$ cat src/rtl/breakout_pkg.sv
// rtl/breakout_pkg.sv - shared Breakout constants and the frame-engine state type
// Contents:
//   screen limits, ball half-size, brick/paddle sizes, brick count,
//   clamp limits for the ball centre, frame-engine state enum
package breakout_pkg;

  localparam int SCREEN_W    = 640;
  localparam int SCREEN_H    = 480;
  localparam int BALL_HALF   = 2;

  localparam int BRICK_W     = 40;
  localparam int BRICK_H     = 20;
  localparam int PADDLE_W    = 80;
  localparam int PADDLE_H    = 10;

  localparam int BRICK_COUNT = 16;

  // Ball centre is kept so the whole ball stays on screen.
  localparam logic [10:0] BALL_X_MIN = 11'(BALL_HALF);
  localparam logic [10:0] BALL_X_MAX = 11'(SCREEN_W - 1 - BALL_HALF);
  localparam logic [10:0] BALL_Y_MIN = 11'(BALL_HALF);
  localparam logic [10:0] BALL_Y_MAX = 11'(SCREEN_H - 1 - BALL_HALF);

  typedef enum logic [2:0] {
    IDLE,
    WAIT,
    MOVE,
    SCAN,
    PADDLE,
    WALL,
    END,
    OVER
  } state_t;

endpackage

$ cat src/rtl/brick_hit_test.sv
// rtl/brick_hit_test.sv - combinational ball-versus-brick overlap test
// Ports:
//   ball_x, ball_y : ball centre
//   index          : brick number 0..15 (col = index[2:0], row = index[3])
//   overlap        : high when the ball touches the brick rectangle
module brick_hit_test
  import breakout_pkg::*;
#(
  parameter int BLK_X0      = 160,
  parameter int BLK_Y0      = 60,
  parameter int BLK_PITCH_X = 40,
  parameter int BLK_PITCH_Y = 20
) (
  input  logic [9:0] ball_x,
  input  logic [9:0] ball_y,
  input  logic [3:0] index,
  output logic       overlap
);

  logic [10:0] bx;
  logic [10:0] by;
  logic [10:0] x;
  logic [10:0] y;

  // The ball half-size is added to the ball side or the brick side rather
  // than subtracted, so nothing can wrap below zero.
  always_comb begin
    bx = 11'(BLK_X0) + 11'(index[2:0]) * 11'(BLK_PITCH_X);
    by = 11'(BLK_Y0) + 11'(index[3]) * 11'(BLK_PITCH_Y);
    x  = {1'b0, ball_x};
    y  = {1'b0, ball_y};
    overlap = (x + 11'(BALL_HALF) > bx) &&
              (x < bx + 11'(BRICK_W + BALL_HALF)) &&
              (y + 11'(BALL_HALF) > by) &&
              (y < by + 11'(BRICK_H + BALL_HALF));
  end

endmodule

$ cat src/rtl/breakout_frame_engine.sv
// rtl/breakout_frame_engine.sv - once-per-frame Breakout game-state update
// Ports:
//   clk, rst          : clock, synchronous active-high reset
//   start             : active-low start / restart button
//   frame_tick        : one-cycle pulse per frame, during blanking
//   paddlex, paddley  : paddle left edge / top edge
//   ballx, bally      : ball centre
//   hit               : destroyed-brick flags, bit k = brick k
//   W, L              : sticky win / loss
//   busy              : high while a frame update runs
//   done              : one-cycle pulse when a frame update completes
module breakout_frame_engine
  import breakout_pkg::*;
#(
  parameter int SPEED       = 2,
  parameter int BALL_X0     = 320,
  parameter int BALL_Y0     = 400,
  parameter int DY0         = 0,
  parameter int BLK_X0      = 160,
  parameter int BLK_Y0      = 60,
  parameter int BLK_PITCH_X = 40,
  parameter int BLK_PITCH_Y = 20
) (
  input  logic                   clk,
  input  logic                   rst,
  input  logic                   start,
  input  logic                   frame_tick,
  input  logic [9:0]             paddlex,
  input  logic [9:0]             paddley,
  output logic [9:0]             ballx,
  output logic [9:0]             bally,
  output logic [BRICK_COUNT-1:0] hit,
  output logic                   W,
  output logic                   L,
  output logic                   busy,
  output logic                   done
);

  localparam logic DY_INIT = (DY0 != 0);

  state_t      state;
  logic        dx;        // 1 = right
  logic        dy;        // 1 = down
  logic [3:0]  scan_idx;
  logic        found;     // a brick was already taken this frame

  logic [10:0] x_ext;
  logic [10:0] y_ext;
  logic [10:0] x_next;
  logic [10:0] y_next;
  logic [10:0] px;
  logic [10:0] py;
  logic        brick_overlap;
  logic        candidate;
  logic        paddle_contact;
  logic        win_now;

  brick_hit_test #(
    .BLK_X0      (BLK_X0),
    .BLK_Y0      (BLK_Y0),
    .BLK_PITCH_X (BLK_PITCH_X),
    .BLK_PITCH_Y (BLK_PITCH_Y)
  ) u_brick_hit_test (
    .ball_x  (ballx),
    .ball_y  (bally),
    .index   (scan_idx),
    .overlap (brick_overlap)
  );

  // Next ball position with clamping; the left/up step checks against the
  // limit before subtracting so the 11-bit value never wraps.
  always_comb begin
    x_ext = {1'b0, ballx};
    y_ext = {1'b0, bally};
    px    = {1'b0, paddlex};
    py    = {1'b0, paddley};

    if (dx) begin
      x_next = x_ext + 11'(SPEED);
      if (x_next > BALL_X_MAX) x_next = BALL_X_MAX;
    end else begin
      if (x_ext < BALL_X_MIN + 11'(SPEED)) x_next = BALL_X_MIN;
      else                                 x_next = x_ext - 11'(SPEED);
    end

    if (dy) begin
      y_next = y_ext + 11'(SPEED);
      if (y_next > BALL_Y_MAX) y_next = BALL_Y_MAX;
    end else begin
      if (y_ext < BALL_Y_MIN + 11'(SPEED)) y_next = BALL_Y_MIN;
      else                                 y_next = y_ext - 11'(SPEED);
    end

    candidate      = brick_overlap && !hit[scan_idx];
    paddle_contact = (y_ext + 11'(BALL_HALF) >= py) &&
                     (y_ext < py + 11'(PADDLE_H)) &&
                     (x_ext + 11'(BALL_HALF) > px) &&
                     (x_ext < px + 11'(PADDLE_W + BALL_HALF));
    win_now        = (&hit) && !L;
  end

  always_ff @(posedge clk) begin
    if (rst) begin
      state    <= IDLE;
      ballx    <= 10'(BALL_X0);
      bally    <= 10'(BALL_Y0);
      dx       <= 1'b1;
      dy       <= DY_INIT;
      hit      <= '0;
      W        <= 1'b0;
      L        <= 1'b0;
      busy     <= 1'b0;
      done     <= 1'b0;
      scan_idx <= 4'd0;
      found    <= 1'b0;
    end else begin
      done <= 1'b0;
      case (state)
        IDLE: begin
          if (!start) state <= WAIT;
        end

        WAIT: begin
          if (frame_tick) begin
            busy  <= 1'b1;
            state <= MOVE;
          end
        end

        MOVE: begin
          ballx    <= x_next[9:0];
          bally    <= y_next[9:0];
          scan_idx <= 4'd0;
          found    <= 1'b0;
          state    <= SCAN;
        end

        // Always walks all 16 bricks so the frame length is fixed.
        SCAN: begin
          if (candidate && !found) begin
            hit[scan_idx] <= 1'b1;
            dy            <= ~dy;
            found         <= 1'b1;
          end
          scan_idx <= scan_idx + 4'd1;
          if (scan_idx == 4'd15) state <= PADDLE;
        end

        PADDLE: begin
          if (dy && paddle_contact) dy <= 1'b0;
          state <= WALL;
        end

        WALL: begin
          if (x_ext <= BALL_X_MIN && !dx)     dx <= 1'b1;
          else if (x_ext >= BALL_X_MAX && dx) dx <= 1'b0;
          if (y_ext <= BALL_Y_MIN && !dy)     dy <= 1'b1;
          if (y_ext >= BALL_Y_MAX)            L  <= 1'b1;
          state <= END;
        end

        // L was settled in WALL, so a loss in this frame blocks the win.
        END: begin
          if (win_now) W <= 1'b1;
          done  <= 1'b1;
          busy  <= 1'b0;
          state <= (W || L || win_now) ? OVER : WAIT;
        end

        OVER: begin
          if (!start) begin
            ballx <= 10'(BALL_X0);
            bally <= 10'(BALL_Y0);
            dx    <= 1'b1;
            dy    <= DY_INIT;
            hit   <= '0;
            W     <= 1'b0;
            L     <= 1'b0;
            state <= WAIT;
          end
        end

        default: state <= IDLE;
      endcase
    end
  end

endmodule

$ cat config.mk
export PLATFORM = ihp-sg13g2
export DESIGN_NAME = breakout_frame_engine
export DESIGN_NICKNAME = d
export VERILOG_FILES = /design/src/rtl/breakout_pkg.sv /design/src/rtl/brick_hit_test.sv /design/src/rtl/breakout_frame_engine.sv
export SDC_FILE = /design/constraint.sdc
export NUM_CORES = 1
export LEC_CHECK = 0
export BUFFER_PORTS_ARGS = -buffer_cell sg13g2_buf_2
export CORE_AREA = 25 25 148 151
export DETAILED_ROUTE_END_ITERATION = 7
export DIE_AREA = 0 0 173 176
export HOLD_SLACK_MARGIN = 0.06
export PLACE_DENSITY = 0.87
export SLEW_MARGIN = 20
export SYNTH_ARGS = -nofsm -noshare
export SYNTH_HDL_FRONTEND = slang
export SYNTH_HIERARCHICAL = 1
export SYNTH_SLANG_ARGS = --single-unit
$ cat constraint.sdc
create_clock -name clk -period 4.7 [get_ports clk]
set_input_delay 0.235 -clock clk [delete_from_list [all_inputs] [get_ports clk]]
set_output_delay 0.235 -clock clk [all_outputs]
set_load 0.05 [all_outputs]
* Word-level counts from Yosys, hierarchy flattened
Cells that the tools add are included.
Cells by class: $add $sub $neg 11, multiply operators 2, $lt $le $gt $ge 18, equality and inequality tests 18, mux-type cells 41, bitwise operators 2, reductions and logical operators 40
Operators by type and width (count):
- $mux W10 | 8
- $lt A10 B11 Y1 | 4
- $pmux W10 S2 | 2
- $mux W16 | 2
- $pmux W16 S2 | 1
- $add A10 B2 Y11 const B | 2
- $gt A11 B10 Y1 | 2
- $pmux W3 S7 | 1
- $le A10 B2 Y1 const B | 2
- $lt A10 B3 Y1 const B | 2
- $sub A10 B2 Y10 const B | 2
- $ne A2 B2 Y1 const B | 9
- $or A16 B16 Y16 | 1
- $reduce_and A16 Y1 | 1
- $reduce_and A3 Y1 | 5
- $logic_and A1 B1 Y1 | 14
- $mux W1 | 14
- $eq A3 B3 Y1 const B | 4
- $mux W3 | 4
- $reduce_bool A2 Y1 | 6
- $add A10 B4 Y11 const B | 1
- $add A10 B7 Y11 const B | 1
- $add A11 B5 Y11 const B | 1
- $add A11 B6 Y11 const B | 1
- 30 further kinds | 42
Storage, ports and cells: bits in registers 50, input port bits 24, output and inout port bits 40, logic and storage cells 144

* Longest topological paths before layout
Gate-level depths: netlist of the first run.
depth in word-level cells 11, depth in mapped cells 15

* Cells and area by module
Netlist of the first run, hierarchy kept.
By module, submodules not included:
- breakout_frame_engine | times used 1, cells an instance 701, area an instance 8659.0 µm², sequential area each 2449.4 µm²
- brick_hit_test | times used 1, cells an instance 114, area an instance 1099.3 µm², sequential area each 0.0 µm²

* Worst setup path before layout of the first run
No wires, ideal clock.
path kind register -> register, start point register ballx[4], end point register hit[4], setup time 127 ps, arrival 1879 ps, setup slack 2693 ps, stages on the path, launching flop included 14, buffers on the path 0, clock period less this slack 2007 ps, path through dfrbpq_1 and4_1 nand4_1 a21oi_1 a221oi_1 a21o_1 a221oi_1 nor2b_1 o21ai_1 mux2_1 nor3_1 and2_1 nand2b_1 a21oi_1
Between the ends: longest elaborated chain between the ends 9
Ends and longest elaborated chain:
- start, declared | line breakout_frame_engine.sv:30 | output logic [9:0] ballx,
- start signal, assigned | line breakout_frame_engine.sv:105 | ballx <= 10'(BALL_X0);
- start signal, assigned | line breakout_frame_engine.sv:131 | ballx <= x_next[9:0];
- start signal, assigned | line breakout_frame_engine.sv:172 | ballx <= 10'(BALL_X0);
- $add A10 B2 Y11 | line brick_hit_test.sv:32 | overlap = (x + 11'(BALL_HALF) > bx) &&
- $gt A11 B10 Y1 | line brick_hit_test.sv:32
- $logic_and A1 B1 Y1 * | line brick_hit_test.sv:32
- $logic_and A1 B1 Y1 * | line brick_hit_test.sv:33 | (x < bx + 11'(BRICK_W + BALL_HALF)) &&
- $logic_and A1 B1 Y1 * | line brick_hit_test.sv:34 | (y + 11'(BALL_HALF) > by) &&
- net brick_overlap | line breakout_frame_engine.sv:53 | logic brick_overlap;
- $logic_and A1 B1 Y1 * | line breakout_frame_engine.sv:94 | candidate = brick_overlap && !hit[scan_idx];
- $logic_and A1 B1 Y1 * | line breakout_frame_engine.sv:140 | if (candidate && !found) begin
- $ne A2 B2 Y1 (no line) *
- $reduce_and A3 Y1 (no line) *
- end signal, assigned | line breakout_frame_engine.sv:109 | hit <= '0;
- end signal, assigned by index | line breakout_frame_engine.sv:141 | hit[scan_idx] <= 1'b1;
- end signal, assigned | line breakout_frame_engine.sv:176 | hit <= '0;
- end, declared | line breakout_frame_engine.sv:32 | output logic [BRICK_COUNT-1:0] hit,
Mark *: on every way through the listed nets, which the timed path passes. The rest lies on a longest branch. A chain may end at the register's enable or synchronous reset.

* Final worst setup path of the first run
start point register scan_idx[1], end point register hit[15]
Between the ends: longest elaborated chain between the ends 11
Ends and longest elaborated chain:
- start, declared | line breakout_frame_engine.sv:44 | logic [3:0] scan_idx;
- start signal, assigned | line breakout_frame_engine.sv:145 | scan_idx <= scan_idx + 4'd1;
- $mul A3 B3 Y6 * | line brick_hit_test.sv:28 | bx = 11'(BLK_X0) + 11'(index[2:0]) * 11'(BLK_PITCH_X);
- $add A8 B9 Y10 * | line brick_hit_test.sv:28
- $add A11 B6 Y11 | line brick_hit_test.sv:33
- $lt A10 B11 Y1 | line brick_hit_test.sv:33
- $logic_and A1 B1 Y1 * | line brick_hit_test.sv:32
- $logic_and A1 B1 Y1 * | line brick_hit_test.sv:33
- $logic_and A1 B1 Y1 * | line brick_hit_test.sv:34
- net brick_overlap | line breakout_frame_engine.sv:53
- $logic_and A1 B1 Y1 * | line breakout_frame_engine.sv:94
- $logic_and A1 B1 Y1 * | line breakout_frame_engine.sv:140
- $ne A2 B2 Y1 (no line) *
- $reduce_and A3 Y1 (no line) *
Mark *: on every way through the listed nets, which the timed path passes. The rest lies on a longest branch. The select of a mux whose other input is x is not followed.

==> results of run 1 <==
==> cells by family after synthesis <==
| group | share of synthesized area [%] |
|---|---|
| XOR/XNOR | 2.53 |
| other | 0.0744 |
| buffers and inverters | 10.9 |
| multiplexers | 2.12 |
| AND/OR/NAND/NOR | 31.7 |
| flip-flops | 25.1 |
| AO/OA/AOI/OAI | 27.5 |
==> Yosys cell counts (25+ instances only) <==
library cell	n	area (sq um)
and2_1	29	263
buf_1	31	225
a22oi_1	37	401
nor3_1	25	227
dfrbpq_1	50	2450
a21oi_1	72	653
nand2_1	66	479
inv_1	47	256
nand3_1	31	281
o21ai_1	113	1030
nor2_1	89	646
a21o_1	25	318
nand2b_1	28	254
==> state kept, by name (all words and copies together), names as in the netlist <==
register,cells
busy,1
dy,1
state,3
found,1
scan_idx,4
W,1
L,1
hit,16
bally,10
ballx,10
done,1
dx,1
==> how the worst min path moves through the flow <==
stage / end / cells past startpoint / slack (ps)
floorplan: found / 2 / 290
global placement: hit[8] / 2 / 300
detailed placement: hit[6] / 2 / 310
CTS: bally[7] / 3 / 280
global route: bally[7] / 3 / 280
finish: bally[7] / 3 / 290
==> cell type report <==
type	instances	area share, %
Sequential cell	50	23.2
Clock buffer	9	1.24
Timing Repair Buffer	134	10.3
Clock inverter	6	0.309
Multi-Input combinational cell	644	59.0
Tie cell	50	3.43
Inverter	49	2.56
==> metrics by stage <==
| step | hold slack [ps] | instance area, sq um |
|---|---|---|
| CTS | 277 | 10600 |
| finish | 292 | 10600 |
| floorplan | 285 | 10100 |
| global placement | 304 | 10400 |
| global route | 281 | 10600 |
| detailed placement | 307 | 10400 |
==> power breakdown <==
part	internal, W	switching, W
Clock	0.0000746	0.0000997
Sequential	0.000582	0.00000914
Combinational	0.0000751	0.000140
==> layer usage <==
metal   share of wire (%)  vias up
Metal5               0.47        -
Metal4                8.1       10
Metal3                 41      377
Metal2                 50     2883
Metal1                  -     3093
==> tightest hold or removal path, stage by stage <==
cell and delay [ps]:
buf_2 60, inv_1 120, nand3_1 60
==> flow_metrics.env, run 1 <==
export IMPL_status="completed"
export IMPL_post_route_period_util_pct=47.9
export IMPL_arrival_ps=2370
export IMPL_ys_types=40
export IMPL_chipWidth_um=173
export IMPL_drc=0
export IMPL_drive_above_1_share_pct=8.92
export IMPL_fin_cells=942
export IMPL_grt_use_metal3_pct=14.3
export IMPL_hold_class="in -> reg"
export IMPL_wirelength_um=22800
export IMPL_setup_tns_ps=0
export IMPL_timing_rr_start="scan_idx[1]"
export IMPL_place_ws_ps=2560
export IMPL_synthCells=815
export IMPL_fin_skew_ps=8.03
export IMPL_critPathMaxFanout=8
export IMPL_layout_setup_ws_ps=2450
export IMPL_cts_resized=0
export IMPL_root_buffer="buf_4"
export IMPL_wl_per_cell_um=24.3
export IMPL_grt_total_usage_pct=9.90
export IMPL_critPathCaptureType="flip-flop"
export IMPL_vias=6363
export IMPL_postCtsHoldBufs=0
export IMPL_r2r_cells=14
export IMPL_ant_nets=0
export IMPL_powerDensity_mw_per_mm2=92.7
export IMPL_fin_total_pwr_w=0.000981
export IMPL_diodes=0
export IMPL_area_delta_synth_final_pct=8.33
export IMPL_grt_pass1_vias=5905
export IMPL_worstPathCellList="buf_1, nor2b_1, nand2_1, a22oi_1, a221oi_1, a21o_1, a221oi_1, nor2b_1, o21ai_1, mux2_1, nor3_2, nand2_1, o21ai_1, and2_1"
export IMPL_slew_limit_headroom_pct=80.5
export IMPL_io_pins=64
export IMPL_hold_start="rst"
export IMPL_maxCapViolations=0
export IMPL_cts_tree="built"
export IMPL_worst_path_stages=14
export IMPL_wl_metal4_um=1850
export IMPL_final_common_cell="o21ai_1"
export IMPL_grt_use_metal2_pct=26.2
export IMPL_cts_sinks=50
export IMPL_critical_path_max_stage_delay_ps=260
export IMPL_period_minus_slack_ps=2250
export IMPL_final_util_pct=71.4
export IMPL_die_h_um=176
export IMPL_peakVddDrop_mv=2.52
export IMPL_cts_max_level=3
export IMPL_drtIter0Drc=581
export IMPL_gp_congestion=0.517
export IMPL_rsz0062_at_grt="false"
export IMPL_reg2reg_to="hit[15]"
export IMPL_fillers=783
export IMPL_hold_violations=0
export IMPL_dr_pass1_iters=5
export IMPL_ys_ff_latch=50
export IMPL_regArea_sq_mm=0.00245
export IMPL_crit_start="scan_idx[1]"
export IMPL_drv_slew=0
export IMPL_metal3_length_um=9400
export IMPL_grt_max_degree=9
export IMPL_tapCellCount=0
export IMPL_cp_num_buf_inv=1
export IMPL_required_ps=4820
export IMPL_critPathKind="reg -> reg"
export IMPL_yosysSeqAreaShare_pct=25.1
export IMPL_cts_reportedPaths_clkPinSlew_ps=50
export IMPL_antenna_found_initial=0
export IMPL_wl_metal2_um=11500
export IMPL_num_rows=32
export IMPL_hpwl_um=18100
export IMPL_overflow=0
export IMPL_dieArea_sq_mm=0.0304
export IMPL_regToRegSetupSlack_ps=2450
export IMPL_ys_warn_count=4
export IMPL_clockBufferDepth=2
export IMPL_start_util_pct=65.9
export IMPL_avgViaCountPerCell=6.75
export IMPL_core_sq_mm=0.0148
export IMPL_cp_endpoint="hit[15]"
export IMPL_clock_latency_ps=240
export IMPL_setup_viol_count_final=0
export IMPL_leakagePower_nw=303
export IMPL_crit_family="simple AND/OR/NAND/NOR gates"
export IMPL_ys_flop_type="dfrbpq_1"
export IMPL_grt_pass1_wl_um=36900
export IMPL_syn_avg_cell_area_sq_um=12.0
export IMPL_place_inst=927
export IMPL_port_buffers=63
export IMPL_netlist_area_sq_mm=0.00976
export IMPL_metal4_usage_pct=0.540
export IMPL_drv_fanout=0
export IMPL_critical_path_slowest_cell="dfrbpq_1"
export IMPL_numCtsBuffers=9
export IMPL_worst_slew_pin_slew_ps=488
export IMPL_crit_path_start_kind="flip-flop"
export IMPL_max_freq_mhz=444
export IMPL_nets=962
export IMPL_grt_busiest_layer="Metal2"
export IMPL_post_cts_setup_buffer_count=0
export IMPL_final_cell_mix="o21ai_1, nor2_1, a21oi_1"
export IMPL_multi_input_area_sq_mm=0.00624
No activity file was read; power rests on OpenSTA's default activity.
==> run 2: changes to the inputs <==
--- a/config.mk
+++ b/config.mk
@@ -6,11 +6,11 @@
 export NUM_CORES = 1
 export LEC_CHECK = 0
 export BUFFER_PORTS_ARGS = -buffer_cell sg13g2_buf_2
-export CORE_AREA = 25 25 148 151
+export CORE_AREA = 25 25 159 162
 export DETAILED_ROUTE_END_ITERATION = 7
-export DIE_AREA = 0 0 173 176
+export DIE_AREA = 0 0 184 187
 export HOLD_SLACK_MARGIN = 0.06
-export PLACE_DENSITY = 0.87
+export PLACE_DENSITY = 0.78
 export SLEW_MARGIN = 20
 export SYNTH_ARGS = -nofsm -noshare
 export SYNTH_HDL_FRONTEND = slang
==> constraint.sdc (replaced) <==
create_clock -name clk -period 1.9 [get_ports clk]
set_input_delay 0.095 -clock clk [delete_from_list [all_inputs] [get_ports clk]]
set_output_delay 0.095 -clock clk [all_outputs]
set_load 0.05 [all_outputs]
==> run 2 against run 1 <==
  * The run now ends with negative setup slack unresolved
  * Sequential power is 150% higher
  * Fmax is 13% higher
  * Clock power grew to 2.5 times the previous value
  * Via count is 0.53% higher
  * Non-clock buffer count is 40 higher
  * Worst setup slack worse by 2500 ps
  * Worst hold slack worse by 110 ps
  * Die area is 13% higher
  * Largest cell class unchanged
  * Largest power group unchanged
  * Highest routed layer unchanged
==> flow_metrics.env, run 2 (synthesized netlist as in run 1, its figures left out) <==
export IMPL_ant_nets=0
export IMPL_tapCellCount=0
export IMPL_drtIter0Drc=541
export IMPL_io_pins=64
export IMPL_clockBufferDepth=2
export IMPL_wirelength_um=23200
export IMPL_drv_slew=0
export IMPL_fin_skew_ps=13.3
export IMPL_area_delta_synth_final_pct=12.7
export IMPL_postCtsHoldBufs=0
export IMPL_cts_max_level=3
export IMPL_grt_max_degree=9
export IMPL_crit_start="ballx[3]"
export IMPL_leakagePower_nw=453
export IMPL_dr_pass1_iters=5
export IMPL_arrival_ps=2120
export IMPL_critPathCaptureType="flip-flop"
export IMPL_hold_start="rst"
export IMPL_port_buffers=63
export IMPL_nets=1002
export IMPL_drive_above_1_share_pct=12.4
export IMPL_grt_total_usage_pct=8.98
export IMPL_drc=0
export IMPL_multi_input_area_sq_mm=0.00629
export IMPL_grt_pass1_wl_um=37100
export IMPL_powerDensity_mw_per_mm2=222
export IMPL_crit_path_start_kind="flip-flop"
export IMPL_final_common_cell="o21ai_1"
export IMPL_period_minus_slack_ps=2000
export IMPL_clock_latency_ps=240
export IMPL_num_rows=35
export IMPL_largest_reg_flops=16
export IMPL_final_cell_mix="o21ai_1, buf_1, nor2_1"
export IMPL_worst_slew_pin_slew_ps=434
export IMPL_max_freq_mhz=500
export IMPL_peakVddDrop_mv=4.53
export IMPL_overflow=0
export IMPL_wl_per_cell_um=23.6
export IMPL_start_util_pct=55.3
export IMPL_numCtsBuffers=9
export IMPL_cts_sinks=50
export IMPL_required_ps=2020
export IMPL_fin_total_pwr_w=0.00244
export IMPL_rsz0062_at_grt="true"
export IMPL_status="finished with violations"
export IMPL_slew_limit_headroom_pct=82.7
export IMPL_layout_setup_ws_ps=-98.9
export IMPL_diodes=0
export IMPL_hold_violations=0
export IMPL_cts_reportedPaths_clkPinSlew_ps=50
export IMPL_maxCapViolations=0
export IMPL_violations="negative setup slack"
export IMPL_core_sq_mm=0.0177
export IMPL_critPathKind="reg -> reg"
export IMPL_root_buffer="buf_4"
export IMPL_hpwl_um=18800
export IMPL_post_route_period_util_pct=105
export IMPL_critPathMaxFanout=4
export IMPL_antenna_found_initial=0
export IMPL_grt_pass1_vias=5977
export IMPL_gp_congestion=0.529
export IMPL_avgViaCountPerCell=6.51
export IMPL_largest_register="hit"
export IMPL_timing_rr_start="ballx[3]"
export IMPL_chipWidth_um=184
export IMPL_vias=6397
export IMPL_largest_registers="hit (16), ballx (10), bally (10)"
export IMPL_place_ws_ps=-111
export IMPL_drv_fanout=0
export IMPL_dieArea_sq_mm=0.0344
export IMPL_setup_viol_count_final=17
export IMPL_die_h_um=187
export IMPL_cts_tree="built"
export IMPL_regArea_sq_mm=0.00246
export IMPL_hold_class="in -> reg"
export IMPL_fillers=1016
run 2: worst max-delay path: stages (launching register included):
cell	delay, ps
dfrbpq_2	200
and4_2	220
nand4_1	160
a21oi_1	100
a221oi_1	90
a21o_1	140
a221oi_1	130
nor2b_1	130
o21ai_1	80
mux2_1	160
nor3_2	120
nand2_2	120
o21ai_1	130
and2_1	110
run 2: path summary, 6_finish.rpt:
check / to / slack [ps] / depth (start not counted)
max: hit[14] / -100 / 13
min: ballx[0] / 180 / 3
max reg2reg: hit[14] / -100 / 13
min reg2reg: found / 310 / 2
run 2: layer usage:
layer | global-route usage [%] | vias up | routed length [um]
Metal3 | 13.5 | 301 | 9900
Metal1 | - | 3179 | -
Metal2 | 23.5 | 2911 | 11900
Metal4 | 0.159 | 6 | 1300
Metal5 | 0 | - | 49
run 2: final cells by class:
| cell class | count | area share (%) |
|---|---|---|
| Multi-Input combinational cell | 644 | 57.2 |
| Tie cell | 50 | 3.30 |
| Sequential cell | 50 | 22.4 |
| Inverter | 49 | 2.46 |
| Timing Repair Buffer | 174 | 13.1 |
| Clock inverter | 6 | 0.297 |
| Clock buffer | 10 | 1.25 |
run 2: repair_timing:
action,4_1_cts,5_1_grt
endpoints found under the setup margin,17,23
pin swaps,12,10
setup buffers,5,4
cloned,0,0
resized for setup,11,11
hold endpoints to repair,0,0
run 2: through the flow:
stage	cell area, sq um	hold WS (ps)	util [%]	TNS, ps	instances
2_1_floorplan	10100	260	-	0	864
3_3_place_gp	10700	302	60.6	-115	958
3_5_place_dp	10700	299	60.6	-1140	958
4_1_cts	10900	172	62.0	-876	979
5_1_grt	11000	186	62.3	-4260	983
6_report	11000	183	62.3	-892	983
run 2: power breakdown:
| part | total [W] | internal, W | switching [W] |
|---|---|---|---|
| combinational | 0.000545 | 0.000198 | 0.000347 |
| sequential | 0.00146 | 0.00144 | 0.0000233 |
| clock | 0.000435 | 0.000190 | 0.000244 |
==> run 3: changes to the inputs <==
--- a/config.mk
+++ b/config.mk
@@ -6,11 +6,11 @@
 export NUM_CORES = 1
 export LEC_CHECK = 0
 export BUFFER_PORTS_ARGS = -buffer_cell sg13g2_buf_2
-export CORE_AREA = 25 25 159 162
+export CORE_AREA = 25 25 152 155
 export DETAILED_ROUTE_END_ITERATION = 7
-export DIE_AREA = 0 0 184 187
+export DIE_AREA = 0 0 177 180
 export HOLD_SLACK_MARGIN = 0.06
-export PLACE_DENSITY = 0.78
+export PLACE_DENSITY = 0.82
 export SLEW_MARGIN = 20
 export SYNTH_ARGS = -nofsm -noshare
 export SYNTH_HDL_FRONTEND = slang
==> constraint.sdc (replaced) <==
create_clock -name clk -period 2.2 [get_ports clk]
set_input_delay 0.11 -clock clk [delete_from_list [all_inputs] [get_ports clk]]
set_output_delay 0.11 -clock clk [all_outputs]
set_load 0.05 [all_outputs]
==> run 3 against run 2 <==
  * Clock-buffer cell count shrank 1
  * Critical endpoint is now hit[4]
  * Flip-flop and latch count unchanged
  * Power shrank 15%
  * Final cell count decreased by 2.3%
  * Design area down 2.1%
  * Highest routed layer unchanged
  * Sequential share of layout area rose by 0.42 points
  * Worst setup slack better by 94 ps
  * Combinational power decreased by 17%
  * Largest power group unchanged
  * Clock power shrank 17%
  * Clock skew shrank 5.2 ps
  * The flow still finishes with violations (negative setup slack)
  * Critical path depth up 1
==> flow_metrics.env, run 3 (synthesized netlist as in run 1, its figures left out) <==
export IMPL_drive_above_1_share_pct=10.4
export IMPL_wl_per_cell_um=23.2
export IMPL_cts_tree="built"
export IMPL_area_delta_synth_final_pct=10.3
export IMPL_core_sq_mm=0.0162
export IMPL_hold_violations=0
export IMPL_metal3_length_um=9170
export IMPL_leakagePower_nw=382
export IMPL_period_minus_slack_ps=2210
export IMPL_wl_metal2_um=11600
export IMPL_peakVddDrop_mv=4.75
export IMPL_port_buffers=63
export IMPL_grt_max_degree=9
export IMPL_largest_registers="hit (16), ballx (10), bally (10)"
export IMPL_status="finished with violations"
export IMPL_chipWidth_um=177
export IMPL_max_freq_mhz=453
export IMPL_root_buffer="buf_4"
export IMPL_clock_latency_ps=230
export IMPL_clockBufferDepth=2
export IMPL_critPathMaxFanout=6
export IMPL_gp_congestion=0.554
export IMPL_cts_sinks=50
export IMPL_grt_pass1_vias=5737
export IMPL_drv_fanout=0
export IMPL_maxCapViolations=0
export IMPL_worst_slew_pin_slew_ps=496
export IMPL_grt_pass1_wl_um=35200
export IMPL_dieArea_sq_mm=0.0319
export IMPL_crit_path_start_kind="flip-flop"
export IMPL_fin_skew_ps=8.09
export IMPL_hpwl_um=18100
export IMPL_drc=0
export IMPL_regToRegSetupSlack_ps=-5
export IMPL_largest_reg_flops=16
export IMPL_critPathCaptureType="flip-flop"
export IMPL_nets=980
export IMPL_cts_reportedPaths_clkPinSlew_ps=50
export IMPL_largest_register="hit"
export IMPL_vias=6282
export IMPL_grt_total_usage_pct=9.05
export IMPL_violations="negative setup slack"
export IMPL_avgViaCountPerCell=6.54
export IMPL_num_rows=34
export IMPL_post_route_period_util_pct=100
export IMPL_powerDensity_mw_per_mm2=193
export IMPL_post_dp_cell_area_sq_mm=0.0105
export IMPL_final_common_cell="o21ai_1"
export IMPL_ant_nets=0
export IMPL_fin_total_pwr_w=0.00208
export IMPL_required_ps=2300
export IMPL_start_util_pct=60.2
export IMPL_io_pins=64
export IMPL_overflow=0
export IMPL_cts_max_level=3
export IMPL_rsz0062_at_grt="true"
export IMPL_final_cell_mix="o21ai_1, nor2_1, buf_1"
export IMPL_die_h_um=180
export IMPL_critPathKind="reg -> reg"
export IMPL_drv_slew=0
export IMPL_numCtsBuffers=9
export IMPL_drtIter0Drc=606
export IMPL_hold_class="in -> reg"
export IMPL_antenna_found_initial=0
export IMPL_wl_metal4_um=1490
export IMPL_layout_setup_ws_ps=-5.31
export IMPL_arrival_ps=2300
export IMPL_slew_limit_headroom_pct=80.2
export IMPL_tapCellCount=0
export IMPL_diodes=0
export IMPL_wirelength_um=22300
export IMPL_setup_viol_count_final=1
export IMPL_fillers=886
export IMPL_finalInstanceArea_sq_mm=0.0108
export IMPL_dr_pass1_iters=7
## run 3: layer usage
metal | GRT usage (%) | vias to the layer above | share of wire [%]
Metal5 | 0 | - | 0.094
Metal4 | 0.220 | 4 | 6.7
Metal3 | 13.3 | 307 | 41
Metal2 | 23.8 | 2840 | 52
Metal1 | - | 3131 | -
## run 3: where the power goes
| group | internal (W) | switching (W) |
|---|---|---|
| Combinational | 0.000163 | 0.000291 |
| Sequential | 0.00124 | 0.0000214 |
| Clock | 0.000159 | 0.000203 |
| Total | 0.00157 | 0.000516 |
## run 3: critical path, stage by stage, from the launching register on
cell,delay [ps]
dfrbpq_2,220
and4_2,220
nand4_1,170
a21oi_1,170
a221oi_1,120
a21o_1,140
a221oi_1,130
nor2b_2,140
o21ai_1,90
mux2_1,170
buf_1,90
nor3_2,80
and2_2,160
nand2b_1,90
a21oi_1,80
## run 3: metrics by stage
stage	TNS, ps	utilization [%]	hold WS [ps]	setup WS [ps]	instances
after floorplan	0	-	273	193	864
after global placement	0	64.4	301	183	933
after detailed placement	0	64.4	304	21.3	933
after CTS	0	65.6	175	5.85	949
after global routing	-1080	66.3	176	-121	960
final	-5.31	66.3	188	-5.31	960
## run 3: final timing paths
path                               start      to  cells after the start
worst max-delay path            ballx[4]  hit[4]                     14
worst min-delay path               start       L                      4
worst max register to register  ballx[4]  hit[4]                     14
worst min register to register    hit[9]  hit[9]                      2
## run 3: area by class of cell
type / count / area, sq um / share of cell area (%)
Clock buffer: 9 / 131 / 1.21
Clock inverter: 6 / 32.7 / 0.303
Inverter: 49 / 270 / 2.51
Multi-Input combinational cell: 644 / 6280 / 58.3
Sequential cell: 50 / 2460 / 22.8
Tie cell: 50 / 363 / 3.37
Timing Repair Buffer: 152 / 1230 / 11.4
## run 3: what timing repair did
action / in CTS / in global routing
setup buffers: 0 / 11
cloned: 0 / 0
hold buffers: 1 / 0
hold endpoints to repair: 2 / 0
pin swaps: 0 / 13
resized for setup: 2 / 13
setup endpoints to repair: 5 / 16
